==> config.mk <==
export PLATFORM = asap7
export DESIGN_NAME = updown_counter_param
export DESIGN_NICKNAME = d
export VERILOG_FILES = /design/src/rtl/counter_pkg.sv /design/src/rtl/counter_prescaler.sv /design/src/rtl/updown_counter_param.sv
export SDC_FILE = /design/constraint.sdc
export NUM_CORES = 1
export LEC_CHECK = 0
export ABC_CLOCK_PERIOD_IN_PS = 140
export BUFFER_PORTS_ARGS = -buffer_cell BUFx2_ASAP7_75t_R
export CORE_AREA = 2 2 6.1 6.3
export CORNER = BC
export CTS_BUF_LIST = BUFx4_ASAP7_75t_R BUFx8_ASAP7_75t_R
export CTS_CLUSTER_SIZE = 40
export DETAILED_ROUTE_END_ITERATION = 16
export DIE_AREA = 0 0 8.1 8.3
export GPL_ROUTABILITY_DRIVEN = 1
export SETUP_SLACK_MARGIN = 40.0
export SYNTH_ARGS = -nofsm -noshare
export SYNTH_HDL_FRONTEND = slang
export SYNTH_SLANG_ARGS = --single-unit
==> constraint.sdc <==
# times in ps, capacitances in fF
create_clock -name clk -period 140 [get_ports clk]
set_clock_uncertainty 15 [all_clocks]
set_input_delay 14 -clock clk [delete_from_list [all_inputs] [get_ports clk]]
set_output_delay 14 -clock clk [all_outputs]
set_load 0.5 [all_outputs]
==> src/rtl/counter_pkg.sv <==
// Shared constants and helpers for the parametrised up/down counter.
package counter_pkg;

    localparam int unsigned CNT_WRAP = 0;
    localparam int unsigned CNT_SAT  = 1;

    // Clamp a load value into the legal count range 0..modulus-1.
    function automatic int unsigned clamp_load(input int unsigned val, input int unsigned modulus);
        return (val >= modulus) ? (modulus - 1) : val;
    endfunction

endpackage

==> src/rtl/counter_prescaler.sv <==
// Enable prescaler: emits one tick per PRESCALE cycles of en.
module counter_prescaler #(
    parameter int unsigned PRESCALE = 1
) (
    input  logic clk,
    input  logic rst,
    input  logic en,
    input  logic sync_clr,
    output logic tick
);

    if (PRESCALE <= 1) begin : g_direct
        // No division needed: every enabled cycle is a tick.
        logic unused_p1;
        assign unused_p1 = &{1'b0, clk, rst, sync_clr};
        assign tick      = en;
    end else begin : g_div
        localparam int unsigned PW = $clog2(PRESCALE);
        localparam logic [PW-1:0] LAST = PW'(PRESCALE - 1);

        logic [PW-1:0] pcnt_q;
        logic [PW-1:0] pcnt_d;

        assign tick = en && (pcnt_q == LAST);

        // Advance modulo PRESCALE on en; restart on clear.
        always_comb begin
            pcnt_d = pcnt_q;
            if (sync_clr) begin
                pcnt_d = '0;
            end else if (en) begin
                pcnt_d = tick ? '0 : pcnt_q + PW'(1);
            end
        end

        // Prescale count register with synchronous reset.
        always_ff @(posedge clk) begin
            if (!rst) begin
                pcnt_q <= '0;
            end else begin
                pcnt_q <= pcnt_d;
            end
        end
    end

endmodule

==> src/rtl/updown_counter_param.sv <==
// Modulo-N up/down counter with load, clear, wrap/saturate, tc pulse and sticky ovf.
module updown_counter_param
    import counter_pkg::*;
#(
    parameter int unsigned WIDTH    = 4,
    parameter int unsigned MODULUS  = 16,
    parameter int unsigned SAT_MODE = 0,
    parameter int unsigned PRESCALE = 1
) (
    input  logic             clk,
    input  logic             rst,
    input  logic             en,
    input  logic             up,
    input  logic             clr,
    input  logic             load,
    input  logic [WIDTH-1:0] load_val,
    input  logic             ovf_clr,
    output logic [WIDTH-1:0] q,
    output logic             tc,
    output logic             ovf
);

    if (WIDTH < 1 || MODULUS < 2 || PRESCALE < 1 ||
        64'(MODULUS) > (64'(1) << WIDTH)) begin : g_bad_params
        $error("updown_counter_param: illegal WIDTH/MODULUS/PRESCALE combination");
    end

    localparam logic [WIDTH-1:0] MAX_VAL = WIDTH'(MODULUS - 1);
    localparam bit               SAT     = (SAT_MODE == CNT_SAT);

    logic [WIDTH-1:0] cnt_q, cnt_d;
    logic             tc_q, tc_d;
    logic             ovf_q, ovf_d;
    logic             tick;
    logic [WIDTH-1:0] load_clamped;

    assign load_clamped = WIDTH'(clamp_load(32'(load_val), MODULUS));

    counter_prescaler #(
        .PRESCALE (PRESCALE)
    ) u_prescaler (
        .clk      (clk),
        .rst      (rst),
        .en       (en),
        .sync_clr (clr | load),
        .tick     (tick)
    );

    // Priority mux clr > load > step, with limit detection driving tc/ovf.
    always_comb begin
        cnt_d = cnt_q;
        tc_d  = 1'b0;
        ovf_d = ovf_clr ? 1'b0 : ovf_q;
        if (clr) begin
            cnt_d = '0;
            ovf_d = 1'b0;
        end else if (load) begin
            cnt_d = load_clamped;
        end else if (tick) begin
            if (up) begin
                if (cnt_q == MAX_VAL) begin
                    tc_d  = 1'b1;
                    ovf_d = 1'b1;
                    cnt_d = SAT ? cnt_q : '0;
                end else begin
                    cnt_d = cnt_q + WIDTH'(1);
                end
            end else begin
                if (cnt_q == '0) begin
                    tc_d  = 1'b1;
                    ovf_d = 1'b1;
                    cnt_d = SAT ? cnt_q : MAX_VAL;
                end else begin
                    cnt_d = cnt_q - WIDTH'(1);
                end
            end
        end
    end

    // Output registers with synchronous active-low reset.
    always_ff @(posedge clk) begin
        if (!rst) begin
            cnt_q <= '0;
            tc_q  <= 1'b0;
            ovf_q <= 1'b0;
        end else begin
            cnt_q <= cnt_d;
            tc_q  <= tc_d;
            ovf_q <= ovf_d;
        end
    end

    assign q   = cnt_q;
    assign tc  = tc_q;
    assign ovf = ovf_q;

endmodule

Word level (Yosys, flattened, before mapping)
Index checks and enable logic that the tools add are counted.
Widths: inputs -> output; s select.
{"block": "op_classes", "addsub": 2, "mul": 0, "n_div": 0, "order_cmp": 0, "n_eq_ne": 1, "shifts": 0, "mux": 14, "bitwise_logic": 2, "reduce_logical": 4}
{"operator": "$mux 4", "n": 5}
{"operator": "$mux 1", "n": 9}
{"operator": "$add 4x1->4 const B", "n": 1}
{"operator": "$eq 4x4->1 const B", "n": 1}
{"operator": "$logic_not 4->1", "n": 1}
{"operator": "$reduce_or 4->1", "n": 1}
{"operator": "$sub 4x1->4 const B", "n": 1}
{"operator": "$not 1->1", "n": 2}
{"operator": "$reduce_bool 2->1", "n": 1}
{"operator": "$reduce_or 2->1", "n": 1}
{"block": "word_totals", "ff_bits": 6, "latch_bits": 0, "mem_bits_rw": 0, "romBits": 0, "inputBits": 11, "output_inout_bits": 6, "wordCells": 26, "mem_count": 0}

Depth between registers and ports, before layout
Gate-level depths: netlist of run 1.
{"block": "logic_depth", "word_depth": 5, "mapped_depth": 4, "mapped_depth_nobuf": 4}

Cells and area by module
From an unflattened synthesis of run 1, not the netlist that was laid out.
{"block": "unflattened", "hier_cells": 49, "area_unflattened_um2": 5.934}
{"mod": "updown_counter_param", "n_inst": 1, "cells_each": 48, "area_per_inst_um2": 5.861, "seq_area_each_um2": 1.750}
{"mod": "counter_prescaler", "n_inst": 1, "cells_each": 1, "area_per_inst_um2": 0.073, "seq_area_each_um2": 0.000}

Least setup slack after synthesis of run 1
Ideal clock, no wire load.
{"block": "synth_timing", "path_type": "register to register", "startpoint": "reg cnt_q[0] (netlist: q[0])", "endpoint": "reg cnt_q[1] (netlist: q[1])", "setup_time_ps": 15.2, "t_arrival_ps": 124.7, "t_required_ps": 109.8, "slack_ps": -14.9, "stages_incl_launch_ff": 5, "path_buffers": 0, "synth_period_minus_slack_ps": 154.9, "cell_sequence": "DFFHQNx1 > XOR2x1 > AND2x2 > XNOR2x1 > OA211x2"}
{"block": "synth_via", "elab_chain_len": 5, "elab_cells_between_ends": 9, "cone_classes": "add/sub (2); eq/ne (1); mux (5); reduce/logical (1)"}
{"element": "start: declaration", "line_no": "updown_counter_param.sv:31", "rtl": "logic [WIDTH-1:0] cnt_q, cnt_d;"}
{"element": "start signal: assignment", "line_no": "updown_counter_param.sv:87", "rtl": "cnt_q <= cnt_d;"}
{"element": "$sub 4x1->4 (tied with other cells)", "line_no": "updown_counter_param.sv:74", "rtl": "cnt_d = cnt_q - WIDTH'(1);"}
{"element": "$mux 4, on equally long branches", "line_no": "updown_counter_param.sv:69, updown_counter_param.sv:61"}
{"element": "$mux 4 *", "line_no": "updown_counter_param.sv:60", "rtl": "if (up) begin"}
{"element": "$mux 4 *", "line_no": "updown_counter_param.sv:59", "rtl": "end else if (tick) begin"}
{"element": "$mux 4 *", "line_no": "updown_counter_param.sv:57", "rtl": "end else if (load) begin"}
Every way passes the cells marked *; elsewhere a longest branch is shown, timed or not. The select of a mux whose other input is x is not followed.
A chain may end at the register's enable or synchronous reset.

Worst setup path after layout of run 1
{"block": "layout_timing", "startpoint": "reg cnt_q[0] (netlist: q[0])", "endpoint": "reg cnt_q[3] (netlist: q[3])"}
The elaborated chain is that of the path after synthesis.

==> results by stage, run 1 <==
Pwr:
- The leakage power summed over all cells is 6.75 nW.
- Sequential cells burn 33.6% of the power.
- The switching power summed over all nets is 0.0000493 W.
- The internal portion of the total power is 0.000166 W.
- The portion of total power attributed to combinational logic is 22.4%.
- IR analysis of the VDD net gives a maximum drop of 6.73 mV.
- The clock network fraction of design power is 43.9%.
- The power density over the cells is 22400 nW/um^2.
- The switching share of power is 22.9%.
- The design draws 0.000216 W.

Yosys:
- For this run, the number of Yosys warnings is 1.
- The post-synthesis sequential area ratio is 29.1%.
- The number of distinct library cells after synthesis is 23.
- The area of the mapped netlist is 6.01 um^2.
- In this run the mean area of a mapped cell was 0.123 um^2.
- The synthesis-stage register bit count is 6.
- The share of flip-flops with an asynchronous set or reset is 0%.
- For this run, the leading register cell type out of synthesis is DFFHQNx1.
- When the netlist entered floorplanning its net count stood at 60.
- The number of instances in the synthesized netlist is 49.

Floorplanning:
- The overall die width is 8.10 um.
- The initialized floorplan defines 15 standard-cell rows.
- The I/O pin count is 17.
- The floorplan step defined a die boundary enclosing 67.2 um^2.
- The floorplan step set the die height to 8.30 um.
- The floorplan step defined a core boundary enclosing 16.2 um^2.
- For this configuration, the core starts out at a cell density of 37.1%.

Placement:
- In this run the tool buffered the top-level ports with 16 buffer cells.
- The instance area at placement is 8.51 um^2.
- After legalization and detailed placement, the total HPWL measured 115 um.
- The total placed cells including tap cells is 100.
- At the end of routability-driven placement, the weighted congestion stood at 0.495.

Clocking:
- After clock tree synthesis, the clock-pin slew on the worst setup and hold paths is 10 ps.
- In this run the deepest clock path goes through 2 buffers.
- Clock tree synthesis found a total of 6 sinks.
- The clock tree from TritonCTS is done.
- At the later pin of the worst-skew pair, clock insertion delay measures 34 ps.
- In this run, CTS created clock tree buffers numbering 3.
- The buffer type at the clock tree root is BUFx4.
- The maximum level of the CTS H-tree is 1.

STA:
- The post-route worst setup slack is -8.12 ps.
- The slew at the pin closest to its max-slew limit is 31.9 ps.
- The clock period minus final worst setup slack is 148 ps.
- The remaining max-slew budget at the tightest pin is 90.0%.
- Setup repair after global routing could not meet its margin everywhere.
- Setup violations remaining at the end of the flow were counted as 6.
- The peak clock frequency supported by timing is 6750 MHz.
- The final setup TNS is -35.8 ps.
- The number of pins exceeding their max-slew limit in the final report is 0.
- The number of hold violations in the final report is 0.
- The worst path uses 106% of the clock period.

Global route:
- The largest net degree at the start of global routing is 9.
- Summed over all layers, the global routing overflow is 0.
- Global routing used 2.79% of the available tracks across all layers.
- The first global-routing pass estimated 235 um of wire.
- The number of global-route vias before repair was 530.

Setup path:
- The depth of the most critical reg-to-reg path is 5.
- The launching instance or port of the critical path is q[0]$_SDFFE_PP0P_.
- Setup slack on the worst reg-to-reg path comes out at -8 ps.
- The startpoint identified for the worst register-to-register timing path is q[0]$_SDFFE_PP0P_.
- The kind of critical path is register to register.
- STA classifies the critical path endpoint as a register.
- The destination of the worst register-to-register timing path is q[3]$_SDFFE_PP0P_.
- The largest fanout on the critical path is 5.
- The arrival time of the worst setup path is 163 ps.
- The required time at the endpoint of the critical path is 155 ps.
- STA classifies the critical path startpoint as a register.

Routing:
- The total DRC errors in the routed layout is 0.
- Wires add up to 141 um.
- The detail-routed net length per standard cell is 1.28 um.
- The via total after detailed routing is 535.
- The iteration count of the initial detailed-routing pass is 2.
- The per-cell via count in the routed design is 4.86.
- The first routing iteration left 17 violations.
- The post-detailed-route count of antenna-violating nets is 0.

Final layout:
- The final cell count without fillers is 110.
- The share of post-route cells with drive strength above 1 is 72.5%.
- The core occupancy in the finished layout is 59.4%.
- The number of fill cells in the layout is 105.
- After routing the design area is 9.61 um^2.
- For this run, the post-layout net count is 92.
- From synthesis to final layout, the design area changed by 60.0%.
- The repair_antennas step left the layout with diodes totalling 0.

Hold path:
- The path type of the worst min-delay path is input pin to register.
- The terminating pin of the worst hold path is q[2]$_SDFFE_PP0P_.
- In this run the most critical hold path is launched from load_val[2].
- The worst hold path depth is 3.

Status:
- The run finished, with violations left.
- The final reports fail on negative setup slack.

Run:
- The count of max-cap constraint violations is 0.
cell usage in the layout, fill, tap and decap left out:
| master | n |
|---|---|
| BUFx3 | 12 |
| AO32x1 | 1 |
| OA21x2 | 3 |
| INVx4 | 1 |
| DFFHQNx2 | 2 |
| INVx2 | 3 |
| XNOR2x1 | 1 |
| BUFx4 | 4 |
| AO22x2 | 1 |
| OA211x2 | 1 |
| AO221x2 | 1 |
| AND3x1 | 3 |
| AO211x2 | 1 |
| XNOR2x2 | 1 |
| INVx1 | 5 |
| AND2x2 | 6 |
| DFFHQNx1 | 4 |
| AO21x1 | 1 |
| INVx5 | 1 |
| XOR2x1 | 1 |
| AND4x1 | 2 |
| AND4x2 | 4 |
| NOR2x1 | 3 |
| BUFx2 | 14 |
| AND5x1 | 1 |
| BUFx6f | 2 |
| OR2x2 | 1 |
layer usage:
layer,GRT usage [%],vias up,share of wire [%],routed length [um]
M1,-,228,-,-
M2,4.88,266,34,48
M3,5.01,30,45,63
M4,1.86,11,12,17
M5,2.12,0,8.5,12
M6,0,0,0,0
M7,0,-,0,0
through the flow:
step / setup WS, ps / hold WS [ps]
after CTS: -8.33 / 0.233
after floorplan: -10.6 / 8.69
after global routing: -11.2 / 0.343
final: -8.12 / 0.405
after global placement: -12.7 / 21.0
after detailed placement: -13.1 / 21.3
worst max path at each step:
stage                                    to  slack (ps)  cells past startpoint
after floorplan              ovf$_SDFF_PP0_         -11                      4
after global placement       ovf$_SDFF_PP0_         -13                      4
after detailed placement     ovf$_SDFF_PP0_         -13                      4
after CTS                 q[3]$_SDFFE_PP0P_          -8                      5
after global routing      q[3]$_SDFFE_PP0P_         -11                      5
final                     q[3]$_SDFFE_PP0P_          -8                      5
worst max-delay path: stages, from the launching register on:
cell and delay (ps):
DFFHQNx2 53, INVx4 9, AND4x2 27, BUFx3 14, NOR2x1 7, AO211x2 17
power groups by stage:
stage / Sequential [W] / Clock (W) / Combinational (W)
CTS: 0.0000725 / 0.0000953 / 0.0000470
global route: 0.0000726 / 0.0000983 / 0.0000505
detailed placement: 0.0000740 / 0 / 0.0000427
finish: 0.0000725 / 0.0000946 / 0.0000484
global placement: 0.0000740 / 0 / 0.0000427
floorplan: 0.0000739 / 0 / 0.0000268
synth_stat cells (2+ instances only):
library cell | number | area share [%]
AND3x1 | 3 | 4.4
INVx1 | 5 | 3.6
AND4x1 | 2 | 3.4
INVx2 | 3 | 2.9
DFFHQNx1 | 6 | 29
AND4x2 | 4 | 7.8
AND2x2 | 6 | 8.7
NOR2x1 | 3 | 4.4
OA21x2 | 3 | 5.1
flip-flops by register name (all words and copies together), names as in the netlist:
signal and count:
tc 1, ovf 1, q 4
timing repair:
| action | CTS | global route |
|---|---|---|
| hold buffers | 3 | 0 |
| hold endpoints to repair | 2 | 0 |
| pin swaps | 1 | 0 |
| gates resized for setup | 8 | 0 |
| setup buffers | 1 | 2 |
| endpoints found under the setup margin | 12 | 12 |
cell families (layout without fill, tap and decap cells):
| family | after synthesis | after routing | synth area share, % |
|---|---|---|---|
| DFF | 6 | 6 | 29.1 |
| and+or+nand+nor | 20 | 20 | 32.0 |
| xor gates and xnor gates | 3 | 3 | 8.50 |
| AOI/OAI and AO/OA | 9 | 9 | 19.4 |
| buffers and inverters | 11 | 42 | 10.9 |
final cells by class:
type                       count  area, um^2  share of cell area, %
clock buffer                   4       0.408                   4.25
inverter                      10       0.583                   6.07
multi-input combinational     32        3.60                   37.5
sequential                     6        1.78                   18.5
tap                           30       0.875                   9.10
timing repair buffer          28        2.36                   24.6
(Power assumes the default switching activity.)
==> inputs of run 2 (changes only) <==
- CTS_BUF_LIST: BUFx4_ASAP7_75t_R BUFx8_ASAP7_75t_R -> BUFx4_ASAP7_75t_R
- GPL_TIMING_DRIVEN: default -> 0
==> run 2 against run 1 <==
  * Fmax is 1.7% lower
  * Die area stayed put
  * The flow still finishes with violations (negative setup slack)
  * Critical path type unchanged
  * Largest cell class unchanged
  * Highest routed layer unchanged
  * Sequential share of layout area is 0.49 points higher
  * Clock power is 1% lower
==> results by stage, run 2 (synthesized netlist as in run 1, its figures left out) <==
Routing:
- The via total after detailed routing is 534 (was 535).
- The detail-routed net length per standard cell is 1.28 um (about the same).
- The M4 wire length is 16 um (was 17 um).
- The aggregate routed wire length is 140 um (was 141 um).
- The M3 layer wire length in the routed design is 64 um (was 63 um).
- The M2 routed wirelength after detailed routing came to 48 um (unchanged).
- The total DRC errors in the routed layout is 0 (unchanged).
- The per-cell via count in the routed design is 4.90 (was 4.86).
- The post-detailed-route count of antenna-violating nets came to 0 (unchanged).
- The number of DRC markers after the initial detailed-route iteration is 7 (was 17).
- The iteration count of the initial detailed-routing pass is 2 (unchanged).
- The top metal layer carrying routed signals is M5 (unchanged).

STA:
- The period utilization came to 108% (was 106%).
- Unrepaired setup endpoints after global routing: true (unchanged).
- The number of endpoints failing setup at the final stage came to 6 (unchanged).
- The worst hold slack came to 0.294 ps (was 0.405 ps).
- The number of pins exceeding their max-slew limit in the final report was 0 (unchanged).
- The peak clock frequency supported by timing came to 6640 MHz (was 6750 MHz).
- The number of hold violations in the final report is 0 (unchanged).
- The slew at the pin closest to its max-slew limit is 38.9 ps (was 31.9 ps).
- The clock period minus final worst setup slack is 151 ps (was 148 ps).
- The remaining max-slew budget at the tightest pin is 87.8% (was 90.0%).
- The post-route worst setup slack was -10.7 ps (was -8.12 ps).

Setup path:
- The type of element capturing the critical path was a register (unchanged).
- The arrival time of the worst setup path is 161 ps (was 163 ps).
- The required time at the endpoint of the critical path is 150 ps (was 155 ps).
- The register-to-register path setup slack is -11 ps (was -8 ps).
- The largest fanout on the critical path is 5 (unchanged).
- The launching element type of the critical path is a register (unchanged).
- The kind of critical path is register to register (unchanged).

Status:
- Failing checks: negative setup slack (unchanged).
- Run status: finished with violations (unchanged).

Clocking:
- The clock tree from TritonCTS is done (unchanged).
- The buffer type at the clock tree root was BUFx4 (unchanged).
- The number of sinks on the clock net is 6 (unchanged).
- The maximum level of the CTS H-tree is 1 (unchanged).
- The clock edge transition at the registers on the reported setup and hold paths is 10 ps (about the same).
- The number of buffers created by CTS is 3 (unchanged).
- The largest buffer count on any clock path came to 2 (unchanged).
- The clock latency on the worst-skew pair came to 34 ps (about the same).

Pwr:
- The switching share of power is 22.6% (was 22.9%).
- The portion of total power attributed to combinational logic is 21.6% (was 22.4%).
- The clock network fraction of design power is 44.2% (was 43.9%).
- The maximum vdd drop is 7.37 mV (was 6.73 mV).
- The total chip power is 0.000212 W (was 0.000216 W).
- The register share of total power is 34.2% (was 33.6%).
- The power density over the cells was 22600 nW/um^2 (was 22400 nW/um^2).
- The switching power summed over all nets came to 0.0000479 W (was 0.0000493 W).
- The internal power consumption came to 0.000164 W (was 0.000166 W).
- The leakage power summed over all cells is 6.41 nW (was 6.75 nW).

Final layout:
- The final standard cell area without fillers is 9.36 um^2 (was 9.61 um^2).
- The number of nets in the finished design was 91 (was 92).
- The number of flip-flops in the largest register is 4 (unchanged).
- The antenna cell count is 0 (unchanged).
- The share of post-route cells with drive strength above 1 is 72.2% (was 72.5%).
- The post-synthesis to final-layout area growth came to 55.8% (was 60.0%).
- The final cell count without fillers is 109 (was 110).
- Most frequent cells in the layout: BUFx2 (17), BUFx3 (10), AND2x2 (6) (was BUFx2 (14), BUFx3 (12), AND2x2 (6)).
- The core occupancy in the finished layout is 57.8% (was 59.4%).
- The commonest non-fill, non-tap cell in the layout was BUFx2 (unchanged).

Floorplanning:
- The number of rows in the core area is 15 (unchanged).
- The overall die width came to 8.10 um (unchanged).
- The area of the core is 16.2 um^2 (unchanged).
- The I/O pin count was 17 (unchanged).
- The initial standard-cell utilization of the core is 37.1% (unchanged).
- The area of the die came to 67.2 um^2 (unchanged).
- The vertical die dimension came to 8.30 um (unchanged).

Global route:
- The largest net degree at the start of global routing is 9 (unchanged).
- The aggregate global-route resource usage was 2.66% (was 2.79%).
- The number of global-route vias before repair was 528 (was 530).
- The overall overflow remaining after global route is 0 (unchanged).
- The global-route wire length before repair is 226 um (was 235 um).

Hold path:
- The path type of the worst min-delay path is input pin to register (unchanged).

Placement:
- The half-perimeter wire length after placement is 114 um (was 115 um).
- The quantity of I/O buffers inserted on ports is 15 (was 16).
- The final estimated routing congestion in global placement is 0.490 (was 0.495).
- The total placed cells including tap cells came to 94 (was 100).
- The instance area at placement is 7.99 um^2 (was 8.51 um^2).

Run:
- The count of max-cap constraint violations is 0 (unchanged).
run 2: cell types whose count changed in the layout (fill, tap and decap cells not counted):
| cell | previous run | this run |
|---|---|---|
| BUFx2 | 14 | 17 |
| BUFx3 | 12 | 10 |
| BUFx6f | 2 | 0 |
run 2: timing repair:
item                                    in CTS  in global routing
setup buffers                                4                  2
pin swaps                                    1                  2
hold endpoints to repair                     4                  0
resized for setup                            5                  0
endpoints found under the setup margin      12                 12
gates cloned                                 0                  0
hold buffers                                 5                  0
run 2: path summary, 6_finish.rpt:
path,start,end,cells after the start
worst max-delay path,q[0]$_SDFFE_PP0P_,ovf$_SDFF_PP0_,4
worst min-delay path,load,q[3]$_SDFFE_PP0P_,3
worst max register to register,q[0]$_SDFFE_PP0P_,ovf$_SDFF_PP0_,4
worst min register to register,q[3]$_SDFFE_PP0P_,q[3]$_SDFFE_PP0P_,3
run 2: area by class of cell:
type,count,area [um^2]
fill,98,6.82
multi-input combinational,32,3.60
timing repair buffer,26,2.04
sequential,6,1.78
tap,30,0.875
inverter,10,0.583
clock buffer,4,0.408
buffer,1,0.0729
run 2: worst max-delay path: stages (launching register included):
cell      delay, ps
DFFHQNx2         53
INVx4             9
AND4x2           28
AO22x2           20
OA21x2           15
run 2: power by group through the flow:
| stage | logic [W] | registers (W) | clock network (W) |
|---|---|---|---|
| detailed placement | 0.0000391 | 0.0000743 | 0 |
| finish | 0.0000458 | 0.0000726 | 0.0000937 |
| global placement | 0.0000389 | 0.0000743 | 0 |
| floorplan | 0.0000268 | 0.0000739 | 0 |
| CTS | 0.0000459 | 0.0000725 | 0.0000943 |
| global route | 0.0000477 | 0.0000727 | 0.0000980 |
run 2: per-stage QoR:
| stage | TNS [ps] | setup slack [ps] |
|---|---|---|
| global placement | -65.3 | -15.0 |
| floorplan | -45.7 | -10.6 |
| finish | -45.9 | -10.7 |
| global route | -56.2 | -12.3 |
| CTS | -40.7 | -9.95 |
| detailed placement | -68.5 | -15.8 |
run 2: metal layers:
layer,vias up,GRT usage (%)
M1,225,-
M2,266,4.51
M3,32,5.06
M4,11,1.56
M5,0,2.05
M6,0,0
M7,-,0
